Note: the PDK is modified. The flow below ran on IHP SG13G2 with a modified .lib file, in which the cells' delays, pin capacitances and power were randomly rescaled. The results are therefore not those of the original IHP SG13G2. The other PDK files (.lef, .gds, wire RC) are unchanged.

`src/rtl/imm_assembler_pkg.sv`:
```
// Shared types and default widths for the immediate assembler.
package imm_assembler_pkg;

  localparam int DEFAULT_DATA_WIDTH  = 8;
  localparam int DEFAULT_CHUNK_WIDTH = 4;

  typedef enum logic [1:0] {
    IDLE  = 2'd0,
    ACCUM = 2'd1,
    HOLD  = 2'd2
  } imm_state_t;

endpackage

```
`src/rtl/imm_assembler_extender.sv`:
```
// Widens a narrow field to OUTPUT_WIDTH, replicating the top bit when
// is_sign_ext is set and filling with zeros otherwise.
module imm_assembler_extender #(
  parameter int INPUT_WIDTH  = 4,
  parameter int OUTPUT_WIDTH = 8
) (
  input  logic [INPUT_WIDTH-1:0]  value,
  input  logic                    is_sign_ext,
  output logic [OUTPUT_WIDTH-1:0] extended
);

  logic fill;

  assign fill = is_sign_ext & value[INPUT_WIDTH-1];

  always_comb begin
    extended                    = {OUTPUT_WIDTH{fill}};
    extended[INPUT_WIDTH-1:0]   = value;
  end

endmodule

```
`src/rtl/imm_assembler.sv`:
```
// Assembles a DATA_WIDTH immediate from MSB-first CHUNK_WIDTH chunks.
// Optional feature: define IMM_OVERFLOW_DETECT_EN to report chunk overflow.
module imm_assembler
  import imm_assembler_pkg::*;
#(
  parameter int DATA_WIDTH  = DEFAULT_DATA_WIDTH,
  parameter int CHUNK_WIDTH = DEFAULT_CHUNK_WIDTH
) (
  input  logic                   clk,
  input  logic                   reset,
  input  logic                   chunk_valid,
  output logic                   chunk_ready,
  input  logic [CHUNK_WIDTH-1:0] chunk_data,
  input  logic                   chunk_last,
  input  logic                   chunk_signed,
  output logic                   out_valid,
  input  logic                   out_ready,
  output logic [DATA_WIDTH-1:0]  out_val,
  output logic                   out_overflow
);

  localparam int MAX_CHUNKS = DATA_WIDTH / CHUNK_WIDTH;
  localparam int CNT_W      = $clog2(MAX_CHUNKS + 2);
  localparam logic [CNT_W-1:0] CNT_SAT = CNT_W'(MAX_CHUNKS + 1);

  imm_state_t            state;
  logic [DATA_WIDTH-1:0] acc;
  logic [DATA_WIDTH-1:0] first_val;
  logic [CNT_W-1:0]      cnt;
`ifdef IMM_OVERFLOW_DETECT_EN
  localparam logic [CNT_W-1:0] CNT_MAX = CNT_W'(MAX_CHUNKS);
  logic                  ovf;
`endif

  function automatic logic [CNT_W-1:0] cnt_sat_inc(input logic [CNT_W-1:0] c);
    return (c == CNT_SAT) ? c : c + 1'b1;
  endfunction

  imm_assembler_extender #(
    .INPUT_WIDTH (CHUNK_WIDTH),
    .OUTPUT_WIDTH(DATA_WIDTH)
  ) u_extender (
    .value      (chunk_data),
    .is_sign_ext(chunk_signed),
    .extended   (first_val)
  );

  always_ff @(posedge clk or posedge reset) begin
    if (reset) begin
      state       <= IDLE;
      acc         <= '0;
      cnt         <= '0;
      chunk_ready <= 1'b1;
      out_valid   <= 1'b0;
`ifdef IMM_OVERFLOW_DETECT_EN
      ovf         <= 1'b0;
`endif
    end else begin
      case (state)
        IDLE, ACCUM: begin
          if (chunk_valid) begin
            if (state == IDLE) begin
              acc <= first_val;
              cnt <= CNT_W'(1);
            end else begin
              // Older bits fall off the top; only the low DATA_WIDTH bits survive.
              acc <= (acc << CHUNK_WIDTH) | DATA_WIDTH'(chunk_data);
              cnt <= cnt_sat_inc(cnt);
`ifdef IMM_OVERFLOW_DETECT_EN
              if (cnt >= CNT_MAX) ovf <= 1'b1;
`endif
            end
            if (chunk_last) begin
              state       <= HOLD;
              chunk_ready <= 1'b0;
              out_valid   <= 1'b1;
            end else begin
              state       <= ACCUM;
            end
          end
        end
        HOLD: begin
          if (out_ready) begin
            state       <= IDLE;
            cnt         <= '0;
            chunk_ready <= 1'b1;
            out_valid   <= 1'b0;
`ifdef IMM_OVERFLOW_DETECT_EN
            ovf         <= 1'b0;
`endif
          end
        end
        default: begin
          state       <= IDLE;
          cnt         <= '0;
          chunk_ready <= 1'b1;
          out_valid   <= 1'b0;
`ifdef IMM_OVERFLOW_DETECT_EN
          ovf         <= 1'b0;
`endif
        end
      endcase
    end
  end

  assign out_val = acc;

`ifdef IMM_OVERFLOW_DETECT_EN
  assign out_overflow = ovf;
`else
  assign out_overflow = 1'b0;
`endif

endmodule

```
`config.mk`:
```
export PLATFORM = ihp-sg13g2
export DESIGN_NAME = imm_assembler
export DESIGN_NICKNAME = d
export VERILOG_FILES = /design/src/rtl/imm_assembler_pkg.sv /design/src/rtl/imm_assembler_extender.sv /design/src/rtl/imm_assembler.sv
export SDC_FILE = /design/constraint.sdc
export NUM_CORES = 1
export LEC_CHECK = 0
export BUFFER_PORTS_ARGS = -buffer_cell sg13g2_buf_2
export CORE_AREA = 18 18 81 84
export DETAILED_ROUTE_END_ITERATION = 8
export DIE_AREA = 0 0 99 102
export LIB_FILES = /design/modified/sg13g2_stdcell_typ_1p20V_25C.lib
export PLACE_DENSITY = 0.43
export REMOVE_ABC_BUFFERS = 1
export SYNTH_ARGS = -nofsm -noshare
export SYNTH_HDL_FRONTEND = slang
export SYNTH_SLANG_ARGS = --single-unit
```
`constraint.sdc`:
```
create_clock -name clk -period 0.8 [get_ports clk]
set_input_delay 0.04 -clock clk [delete_from_list [all_inputs] [get_ports clk]]
set_output_delay 0.04 -clock clk [all_outputs]
set_load 0.005 [all_outputs]
```
`ihp-sg13g2_excerpts/config.mk`:
```
# From ihp-sg13g2/config.mk (excerpt)
# A value set with ?= is a default, which the design's own settings replace.
export DONT_USE_CELLS += \
sg13g2_lgcp_1 \
sg13g2_sighold \
sg13g2_slgcp_1 \
sg13g2_dfrbp_2
export IO_PLACER_V ?= Metal2
export IO_PLACER_H ?= Metal3
export CORE_MARGIN ?= 17.5
export PLACE_DENSITY ?= 0.65
export MIN_ROUTING_LAYER    ?= Metal2
export MAX_ROUTING_LAYER    ?= Metal5
```
`ihp-sg13g2_excerpts/tech.lef`:
```
# From ihp-sg13g2/lef/sg13g2_tech.lef (excerpt)
LAYER Metal2
  TYPE ROUTING ;
  DIRECTION VERTICAL ;
  PITCH 0.48 ;
  WIDTH 0.20 ;
END Metal2
LAYER Metal3
  TYPE ROUTING ;
  DIRECTION HORIZONTAL ;
  PITCH 0.42 ;
  WIDTH 0.20 ;
END Metal3
LAYER Metal4
  TYPE ROUTING ;
  DIRECTION VERTICAL ;
  PITCH 0.48 ;
  WIDTH 0.20 ;
END Metal4
LAYER Metal5
  TYPE ROUTING ;
  DIRECTION HORIZONTAL ;
  PITCH 0.42 ;
  WIDTH 0.20 ;
END Metal5
# From ihp-sg13g2/lef/sg13g2_stdcell.lef (excerpt)
SITE CoreSite
  CLASS CORE ;
  SIZE 0.48 BY 3.78 ;
END CoreSite
```
`ihp-sg13g2_excerpts/setRC.tcl`:
```
# From ihp-sg13g2/setRC.tcl (excerpt)
# kohm/um and pF/um, for estimates until the routed wires are extracted.
set_layer_rc -layer Metal2 -resistance 2.53519E-03 -capacitance 1.69121E-04
set_layer_rc -layer Metal3 -resistance 1.54329E-03 -capacitance 1.82832E-04
set_layer_rc -layer Metal4 -resistance 6.31424E-04 -capacitance 1.66454E-04
set_layer_rc -layer Metal5 -resistance 6.84051E-04 -capacitance 8.57431E-05
set_wire_rc -signal -resistance 2.07259E-03 -capacitance 1.73072E-04
set_wire_rc -clock -resistance 2.48603E-03 -capacitance 1.44812E-04
```
`ihp-sg13g2_excerpts/modified/cells.lib`:
```
/* modified .lib: these are not the original PDK's values */
/* Excerpt of the modified library that the flow read. Cells: for some kinds of gate, the type with
   the most instances after synthesis. It also covers part of the worst setup path after layout.
   Delay tables are given for some arcs of that path, cut to the rows and columns near its slews and
   loads. Where several tables fit an arc's edges, the slowest sets its delay; tables that set no
   delay on this path are left out. Further tables are examples, with their first few index points
   only. Everything else is left out. */
/* /design/modified/sg13g2_stdcell_typ_1p20V_25C.lib (modified) */
library (sg13g2_stdcell_typ_1p20V_25C) {
  delay_model : table_lookup;
  capacitive_load_unit (1,pf);
  leakage_power_unit : "1pW";
  time_unit : "1ns";
  voltage_unit : "1V";
  nom_voltage : 1.2;
  power_lut_template (POWER_7x7ds1) {
    variable_1 : input_transition_time;
    variable_2 : total_output_net_capacitance;
  }
  lu_table_template (TIMING_DELAY_7x7ds1) {
    variable_1 : input_net_transition;
    variable_2 : total_output_net_capacitance;
  }
  power_lut_template (passive_POWER_7x1ds1) {
    variable_1 : input_transition_time;
  }
  cell (sg13g2_a21oi_1) {
    area : 9.072;
    cell_leakage_power : 105.319;
    pin (Y) {
      direction : "output";
      function : "!((A1*A2)+B1)";
      max_capacitance : 0.3;
      timing () {
        related_pin : "A1";
        timing_sense : negative_unate;
        timing_type : combinational;
        cell_rise (TIMING_DELAY_7x7ds1) {
          index_1 ("0.0186, 0.0966");
          index_2 ("0.001, 0.0234, 0.039");
          values ( \
            "0.041281, 0.157259, 0.236488", \
            "0.0639301, 0.185823, 0.265425" \
          );
        }
      }
      internal_power () {
        related_pin : "B1";
        rise_power (POWER_7x7ds1) {
          index_1 ("0.0186, 0.0966, 0.174");
          index_2 ("0.001, 0.0234");
          values ( \
            "0.00174178, 0.0020893", \
            "0.00169561, 0.00189601", \
            "0.00181521, 0.00183655" \
          );
        }
      }
    }
    pin (A1) {
      direction : "input";
      capacitance : 0.00440032;
    }
    pin (A2) {
      direction : "input";
      capacitance : 0.00445226;
    }
    pin (B1) {
      direction : "input";
      capacitance : 0.0042023;
    }
  }
  cell (sg13g2_buf_1) {
    area : 7.2576;
    pin (X) {
      direction : "output";
      function : "A";
      max_capacitance : 0.3;
      timing () {
        related_pin : "A";
        timing_sense : positive_unate;
        timing_type : combinational;
        cell_rise (TIMING_DELAY_7x7ds1) {
          index_1 ("0.0186, 0.0966, 0.174");
          index_2 ("0.0234, 0.039");
          values ( \
            "0.0957114, 0.13188", \
            "0.123859, 0.160086", \
            "0.141747, 0.177905" \
          );
        }
      }
    }
    pin (A) {
      direction : "input";
      capacitance : 0.00276134;
    }
  }
  cell (sg13g2_buf_8) {
    area : 23.5872;
    cell_leakage_power : 1142.94;
    pin (X) {
      direction : "output";
      function : "A";
      max_capacitance : 2.4;
    }
    pin (A) {
      direction : "input";
      capacitance : 0.0104503;
    }
  }
  cell (sg13g2_dfrbpq_1) {
    area : 48.9888;
    cell_leakage_power : 735.143;
    pin (Q) {
      direction : "output";
      function : "IQ";
      max_capacitance : 0.3;
      timing () {
        related_pin : "CLK";
        timing_sense : non_unate;
        timing_type : rising_edge;
        cell_rise (TIMING_DELAY_7x7ds1) {
          index_1 ("0.0186, 0.0966, 0.174");
          index_2 ("0.0234, 0.039");
          values ( \
            "0.172814, 0.2066", \
            "0.202568, 0.236445", \
            "0.222495, 0.256363" \
          );
        }
      }
    }
    pin (CLK) {
      direction : "input";
      capacitance : 0.00401604;
      internal_power () {
        rise_power (passive_POWER_7x1ds1) {
          index_1 ("0.0186, 0.0966, 0.174");
          values ( \
            "0.00994212, 0.00959445, 0.00961821" \
          );
        }
      }
    }
    pin (D) {
      direction : "input";
      capacitance : 0.00205845;
    }
    pin (RESET_B) {
      direction : "input";
      capacitance : 0.00737566;
    }
    ff (IQ,IQN) {
      clear : "RESET_B'";
      clocked_on : "CLK";
      next_state : "D";
    }
  }
  cell (sg13g2_inv_1) {
    area : 5.4432;
    cell_leakage_power : 75.6038;
    pin (Y) {
      direction : "output";
      function : "!(A)";
      max_capacitance : 0.3;
      timing () {
        related_pin : "A";
        timing_sense : negative_unate;
        timing_type : combinational;
        cell_rise (TIMING_DELAY_7x7ds1) {
          index_1 ("0.0186, 0.0966");
          index_2 ("0.001, 0.0234, 0.039");
          values ( \
            "0.0170687, 0.0704644, 0.106354", \
            "0.0330617, 0.105725, 0.143044" \
          );
        }
      }
    }
    pin (A) {
      direction : "input";
      capacitance : 0.00410045;
    }
  }
  cell (sg13g2_mux2_1) {
    area : 18.144;
    cell_leakage_power : 389.216;
    pin (X) {
      direction : "output";
      function : "(!S*A0)+(S*A1)";
      max_capacitance : 0.3;
      timing () {
        related_pin : "S";
        timing_sense : negative_unate;
        timing_type : combinational;
        when : "(A0 * !A1)";
        cell_fall (TIMING_DELAY_7x7ds1) {
          index_1 ("0.0186, 0.0966, 0.174");
          index_2 ("0.001, 0.0234");
          values ( \
            "0.117816, 0.173981", \
            "0.146193, 0.202297", \
            "0.164276, 0.22028" \
          );
        }
      }
      internal_power () {
        related_pin : "S";
        rise_power (POWER_7x7ds1) {
          index_1 ("0.0186, 0.0966, 0.174");
          index_2 ("0.001, 0.0234, 0.039");
          values ( \
            "0.00825986, 0.00860621, 0.00863123", \
            "0.00817674, 0.00850552, 0.00855867", \
            "0.00814835, 0.0084127, 0.00846876" \
          );
        }
      }
    }
    pin (A0) {
      direction : "input";
      capacitance : 0.00378155;
    }
    pin (A1) {
      direction : "input";
      capacitance : 0.00392307;
    }
    pin (S) {
      direction : "input";
      capacitance : 0.00686842;
    }
  }
  cell (sg13g2_nand2b_2) {
    area : 14.5152;
    cell_leakage_power : 232.882;
    pin (Y) {
      direction : "output";
      function : "!(!A_N*B)";
      max_capacitance : 0.6;
      timing () {
        related_pin : "A_N";
        timing_sense : positive_unate;
        timing_type : combinational;
        cell_rise (TIMING_DELAY_7x7ds1) {
          index_1 ("0.0186, 0.0966");
          index_2 ("0.001, 0.0468, 0.078");
          values ( \
            "0.0706164, 0.141679, 0.18696", \
            "0.111607, 0.183323, 0.228626" \
          );
        }
      }
    }
    pin (A_N) {
      direction : "input";
      capacitance : 0.00266161;
    }
    pin (B) {
      direction : "input";
      capacitance : 0.00679495;
    }
  }
  cell (sg13g2_nor2_1) {
    area : 7.2576;
    cell_leakage_power : 90.3866;
    pin (Y) {
      direction : "output";
      function : "!(A+B)";
      max_capacitance : 0.3;
      timing () {
        related_pin : "A";
        timing_sense : negative_unate;
        timing_type : combinational;
        cell_rise (TIMING_DELAY_7x7ds1) {
          index_1 ("0.0186, 0.0966, 0.174");
          index_2 ("0.001, 0.0234, 0.039");
          values ( \
            "0.0411089, 0.169459, 0.257442", \
            "0.0642984, 0.199959, 0.288239", \
            "0.0768986, 0.226572, 0.315977" \
          );
        }
      }
    }
    pin (A) {
      direction : "input";
      capacitance : 0.00310149;
    }
    pin (B) {
      direction : "input";
      capacitance : 0.00297744;
    }
  }
  cell (sg13g2_o21ai_1) {
    area : 9.072;
    cell_leakage_power : 138.038;
    pin (Y) {
      direction : "output";
      function : "!((A1+A2)*B1)";
      max_capacitance : 0.3;
      timing () {
        related_pin : "A1";
        timing_sense : negative_unate;
        timing_type : combinational;
        cell_rise (TIMING_DELAY_7x7ds1) {
          index_1 ("0.0186, 0.0966, 0.174");
          index_2 ("0.001, 0.0234, 0.039");
          values ( \
            "0.0668415, 0.223627, 0.330984", \
            "0.0953483, 0.256032, 0.363672", \
            "0.113884, 0.283765, 0.391799" \
          );
        }
      }
    }
    pin (A1) {
      direction : "input";
      capacitance : 0.00343898;
    }
    pin (A2) {
      direction : "input";
      capacitance : 0.00340741;
    }
    pin (B1) {
      direction : "input";
      capacitance : 0.00327382;
    }
  }
  cell (sg13g2_tielo) {
    area : 7.2576;
    cell_leakage_power : 73.467;
    pin (L_LO) {
      direction : "output";
      function : "0";
    }
  }
}
```
The following results are with the modified .lib, not the original.
## Yosys cells after proc, flatten, opt, wreduce, memory -nomap -nowiden

Cells that the tools add are included.

| storage, ports and cells | value |
|---|---|
| bits in read-only memories | 0 |
| bits in registers | 12 |
| bits in writable memories | 0 |
| output and inout port bits | 11 |
| latch bits | 0 |
| memories kept | 0 |

| operators by class | value |
|---|---|
| shift-type cells | 0 |
| add/sub/neg operators | 0 |
| magnitude comparators | 0 |
| reductions and logical operators | 5 |
| equal/unequal tests | 5 |
| div/mod/pow operators | 0 |
| multiplexer cells | 13 |
| bitwise operators | 2 |
| multiply operators | 0 |

Operators by type and width:

| cell | count |
|---|---|
| 8-bit 2-to-1 mux | 1 |
| 8-bit by 4-bit OR with 8-bit output | 1 |
| 1-bit 2-to-1 mux | 6 |
| 2-bit 2-to-1 mux | 3 |
| 2-bit != test, second input constant | 3 |
| 1-bit one-hot mux with 2 select lines | 2 |
| 2-bit one-hot mux with 2 select lines | 1 |
| 2-bit AND reduction | 2 |
| 3-bit AND reduction | 1 |
| 2-bit by 1-bit == test with 1-bit output, second input constant | 1 |
| 2-bit == test, second input constant | 1 |
| 2-bit zero test | 1 |
| 2-bit OR reduction | 1 |
| 1-bit AND | 1 |

## Longest topological paths before layout

| logic depth | value |
|---|---|
| depth after elaboration | 4 |
| mapped depth | 4 |

## Modules after synthesis

A second synthesis with hierarchy kept.

| unflattened totals | value |
|---|---|
| cells, all modules | 72 |
| area total of the unflattened synthesis | 1144.9 um^2 |

Modules (own cells, without submodules):

| module | instances | seq. area each (um^2) | area an instance (um^2) | cells an instance |
|---|---|---|---|---|
| imm_assembler | 1 | 587.9 | 1077.8 | 63 |
| imm_assembler_extender | 1 | 0.0 | 67.1 | 9 |

## Worst setup path before layout

No wires, ideal clock.

| timing path | value |
|---|---|
| path kind | flip-flop to flip-flop |
| start point | register state[1] |
| end point | register acc[5], in the netlist out_val[5] |
| cell stages (with the launch flop) | 5 |
| data arrival time | 498 ps |
| data required time | 700 ps |
| path slack | 203 ps |
| period minus slack after synthesis | 597 ps |
| path through | dfrbpq_1 -> nand2b_2 -> buf_8 -> a21oi_1 -> a22oi_1 |

| on the way | value |
|---|---|
| cells in the longest elaborated chain, start to end | 3 |

Ends and longest elaborated chain:

| what | RTL line | source |
|---|---|---|
| start, declared | imm_assembler.sv:26 | `imm_state_t state;` |
| start signal, assigned | imm_assembler.sv:50 | `state <= IDLE;` |
| start signal, assigned | imm_assembler.sv:74 | `state <= HOLD;` |
| start signal, assigned | imm_assembler.sv:78 | `state <= ACCUM;` |
| 2-bit by 1-bit == test with 1-bit output or 2-bit zero test (tied branches) | imm_assembler.sv:59, imm_assembler.sv:62 |  |
| 2-bit OR reduction | -- |  |
| 2-bit AND reduction (no source line) | -- |  |
| end signal, assigned | imm_assembler.sv:63 | `acc <= first_val;` |
| end signal, assigned | imm_assembler.sv:67 | `acc <= (acc << CHUNK_WIDTH) \| DATA_WIDTH'(chunk_data);` |
| end, declared | imm_assembler.sv:27 | `logic [DATA_WIDTH-1:0] acc;` |

Parallel ways exist; a longest one is shown, timed or not.
A chain may end at the register's enable or synchronous reset.

## Worst setup path after layout

| timing path | value |
|---|---|
| start point | register state[1] |
| end point | register acc[3], in the netlist out_val[3] |

Same word-level chain as after synthesis.

## The excerpt's cells in the synthesized netlist

Cells by type:

| cell type | count | area (um^2) |
|---|---|---|
| dfrbpq_1 | 12 | 587.9 |
| inv_1 | 7 | 38.1 |
| a21oi_1 | 6 | 54.4 |
| mux2_1 | 4 | 72.6 |
| nor2_1 | 3 | 21.8 |
| o21ai_1 | 2 | 18.1 |
| buf_8 | 1 | 23.6 |
| nand2b_2 | 1 | 14.5 |
| buf_1 | 1 | 7.3 |
| tielo | 1 | 7.3 |
| types not in the excerpt (4) | 8 | 88.8 |
| all cells | 46 | 934.3 |

## Slew, load and delay along the final worst setup path

Extracted parasitics: loads include the wires, and delays are computed at the effective capacitance, not at the whole load.

| launch | value |
|---|---|
| path kind | flip-flop to flip-flop |
| clock arrival at the launching flip-flop | 0.1522 ns |

Arc by arc:

| cell type | arc | edges | input wire delay (ns) | slew at the input (ns) | load (pF) | cell delay (ns) |
|---|---|---|---|---|---|---|
| dfrbpq_1 | CLK->Q | rise->rise | 0.0000 | 0.0760 | 0.0245 | 0.1969 |
| nand2b_2 | A_N->Y | rise->rise | 0.0002 | 0.0821 | 0.0086 | 0.1158 |
| buf_1 | A->X | rise->rise | 0.0001 | 0.0380 | 0.0282 | 0.1136 |
| mux2_1 | S->X | rise->fall | 0.0002 | 0.1000 | 0.0026 | 0.1510 |

| at the end point | value |
|---|---|
| data arrival time | 0.7301 ns |
| data required time | 0.8612 ns |
| path slack | 0.1312 ns |

The following results are with the modified .lib, not the original.
==> qor.yml <==
outcome: "finished clean"
drt_iter0_drc: 14
start_util_pct: 23.3
gp_congestion: 0.470
via_count: 376
core_area_um2: 4010
layout-drive-gt1-share_pct: 35.7
cts_hold_buf: 0
synth_comb_area_leader: "compound AO/OA/AOI/OAI gates"
drv_slew: 0
clkTransAtPathRegs_ns: 0.08
wl_metal2_um: 902
final_hold_viol_count: 0
grt_max_degree: 9
drt_wl_total_mm: 1.73
wire_per_inst_um: 24.7
min_path_type: "primary input to register"
layout.nets: 82
setup_tns_ns: 0
fill_cells: 289
fanout_violations: 0
seq_area_frac_synth_pct: 62.9
area_delta_synth_final_pct: 23.1
synth_compound_area_share_pct: 15.1
utilization_pct: 28.7
postSynthAreaPerCell_um2: 20.3
dieArea_um2: 10100
dr.pass1.iters: 3
min_period_ns: 0.669
critical_path_class: "register to register"
synth_seq_cells: 12
core.rowCount: 17
finalCritPeriodShare_pct: 83.6
cts_buffers: 3
ys_warn_count: 1
syn-cell-area_um2: 934
n_antenna_cell: 0
maxCapViolations: 0
start_kind: "register"
wl_metal3_um: 828
setup_violations: 0
power.density_nw_per_um2: 1170
p_total_mw: 1.35
htree_num_levels: 1
viasPerCell: 5.37
ir_drop_uv: 4170
synthMuxAreaShare_pct: 7.77
postCtsResizedCells: 0
die_w_um: 99
dr_wl_metal4_um: 0
fmax_mhz: 1500
grt_pass1_vias: 425
overflow: 0
endpoint_kind: "register"
clock_skew_ns: 0.00932
clockRootBuffer: "buf_2"
crit_path_max_fanout: 6
cts_tree: "done"
worst_pin_slew_ns: 0.227
yosys.area_share.simple_pct: 6.02
synthCells: 46
nWellTaps: 0
die_height_um: 102
synth_xor_area_share_pct: 0
cts_sinks: 12
cts_buffer_depth: 2
synth_cell_type_count: 14
clkLatencyLatePin_ns: 0.15
crit_arrival_ns: 0.73
cts_setup_buffers: 0
placement.io_buffers: 19
dpl.hpwl_mm: 1.38
relSlewSlack_pct: 90.9
grt_pass1_wl_mm: 2.59
rsz0062_at_grt: "no"
detail-route-antenna-nets: 0
cp_data_required_time_ns: 0.86
antenna_found_initial: 0
ios: 21
drc: 0
grt_util_all_layers_pct: 2.43
p_leak_nw: 233
## sequential cells by signal (all words and copies together), names as in the netlist
signal and count:
chunk_ready 1, state 2, out_valid 1, out_val 8
## through the flow
step	hold slack, ns	setup slack [ns]	cells	cell area [um2]
finish	0.0419	0.131	70	1150
global route	0.0342	0.0929	70	1150
CTS	0.0372	0.131	70	1150
detailed placement	0.202	0.159	67	1120
global placement	0.201	0.170	67	1120
floorplan	0.150	0.143	44	904
## critical path: stages, from the launching register on
cell and delay [ns]:
dfrbpq_1 0.20, nand2b_2 0.12, buf_1 0.11, mux2_1 0.15
## routing by layer
metal | share of wire [%] | vias to the layer above | track usage [%]
Metal3 | 48 | 0 | 4.57
Metal1 | - | 212 | -
Metal5 | 0 | - | 0
Metal2 | 52 | 164 | 5.17
Metal4 | 0 | 0 | 0
## power breakdown
| group | internal, mW | total (mW) | switching [mW] |
|---|---|---|---|
| clock network | 0.0801 | 0.233 | 0.153 |
| logic | 0.121 | 0.229 | 0.108 |
| registers | 0.837 | 0.884 | 0.0466 |
| total | 1.04 | 1.35 | 0.307 |
## synth_stat cells
| cell type | n | area (um2) |
|---|---|---|
| buf_1 | 1 | 7.26 |
| nand3b_1 | 1 | 12.7 |
| a21o_1 | 2 | 25.4 |
| a21oi_1 | 6 | 54.4 |
| nand2_1 | 1 | 7.26 |
| dfrbpq_1 | 12 | 588 |
| nand2b_2 | 1 | 14.5 |
| mux2_1 | 4 | 72.6 |
| nor2_1 | 3 | 21.8 |
| buf_8 | 1 | 23.6 |
| tielo | 1 | 7.26 |
| o21ai_1 | 2 | 18.1 |
| inv_1 | 7 | 38.1 |
| a22oi_1 | 4 | 43.4 |
## cells by family (layout without fill, tap and decap cells)
group | after synthesis | count (layout)
AOI/OAI and AO/OA | 14 | 14
buffers and inverters | 9 | 33
DFF | 12 | 12
muxes | 4 | 4
other | 1 | 1
and+or+nand+nor | 6 | 6
## final timing paths
path	startpoint	endpoint	slack (ns)	cells past startpoint
max in group asynchronous	reset	out_val[7]	0.51	3
min in group asynchronous	reset	out_val[6]	0.17	2
setup reg to reg	state[1]	out_val[3]	0.13	3
setup / recovery	state[1]	out_val[3]	0.13	3
hold / removal	chunk_data[2]	out_val[2]	0.04	2
hold reg to reg	out_val[4]	out_val[4]	0.25	2
## layout by cell type (no fill, tap or decap)
cell / instances
nand2_1: 1
buf_8: 1
a21oi_1: 6
inv_1: 7
nor2_1: 3
buf_1: 2
nand2b_2: 1
a22oi_1: 4
nand3b_1: 1
buf_2: 23
mux2_1: 4
a21o_1: 2
tielo: 1
dfrbpq_1: 12
o21ai_1: 2
## area by class of cell
type                            count  area, um2  area share (%)
Timing Repair Buffer               23        220            19.1
Sequential cell                    12        588            51.1
Multi-Input combinational cell     24        270            23.5
Clock buffer                        3       27.2            2.37
Inverter                            7       38.1            3.31
Tie cell                            1       7.26           0.631
(Power assumes the default switching activity.)
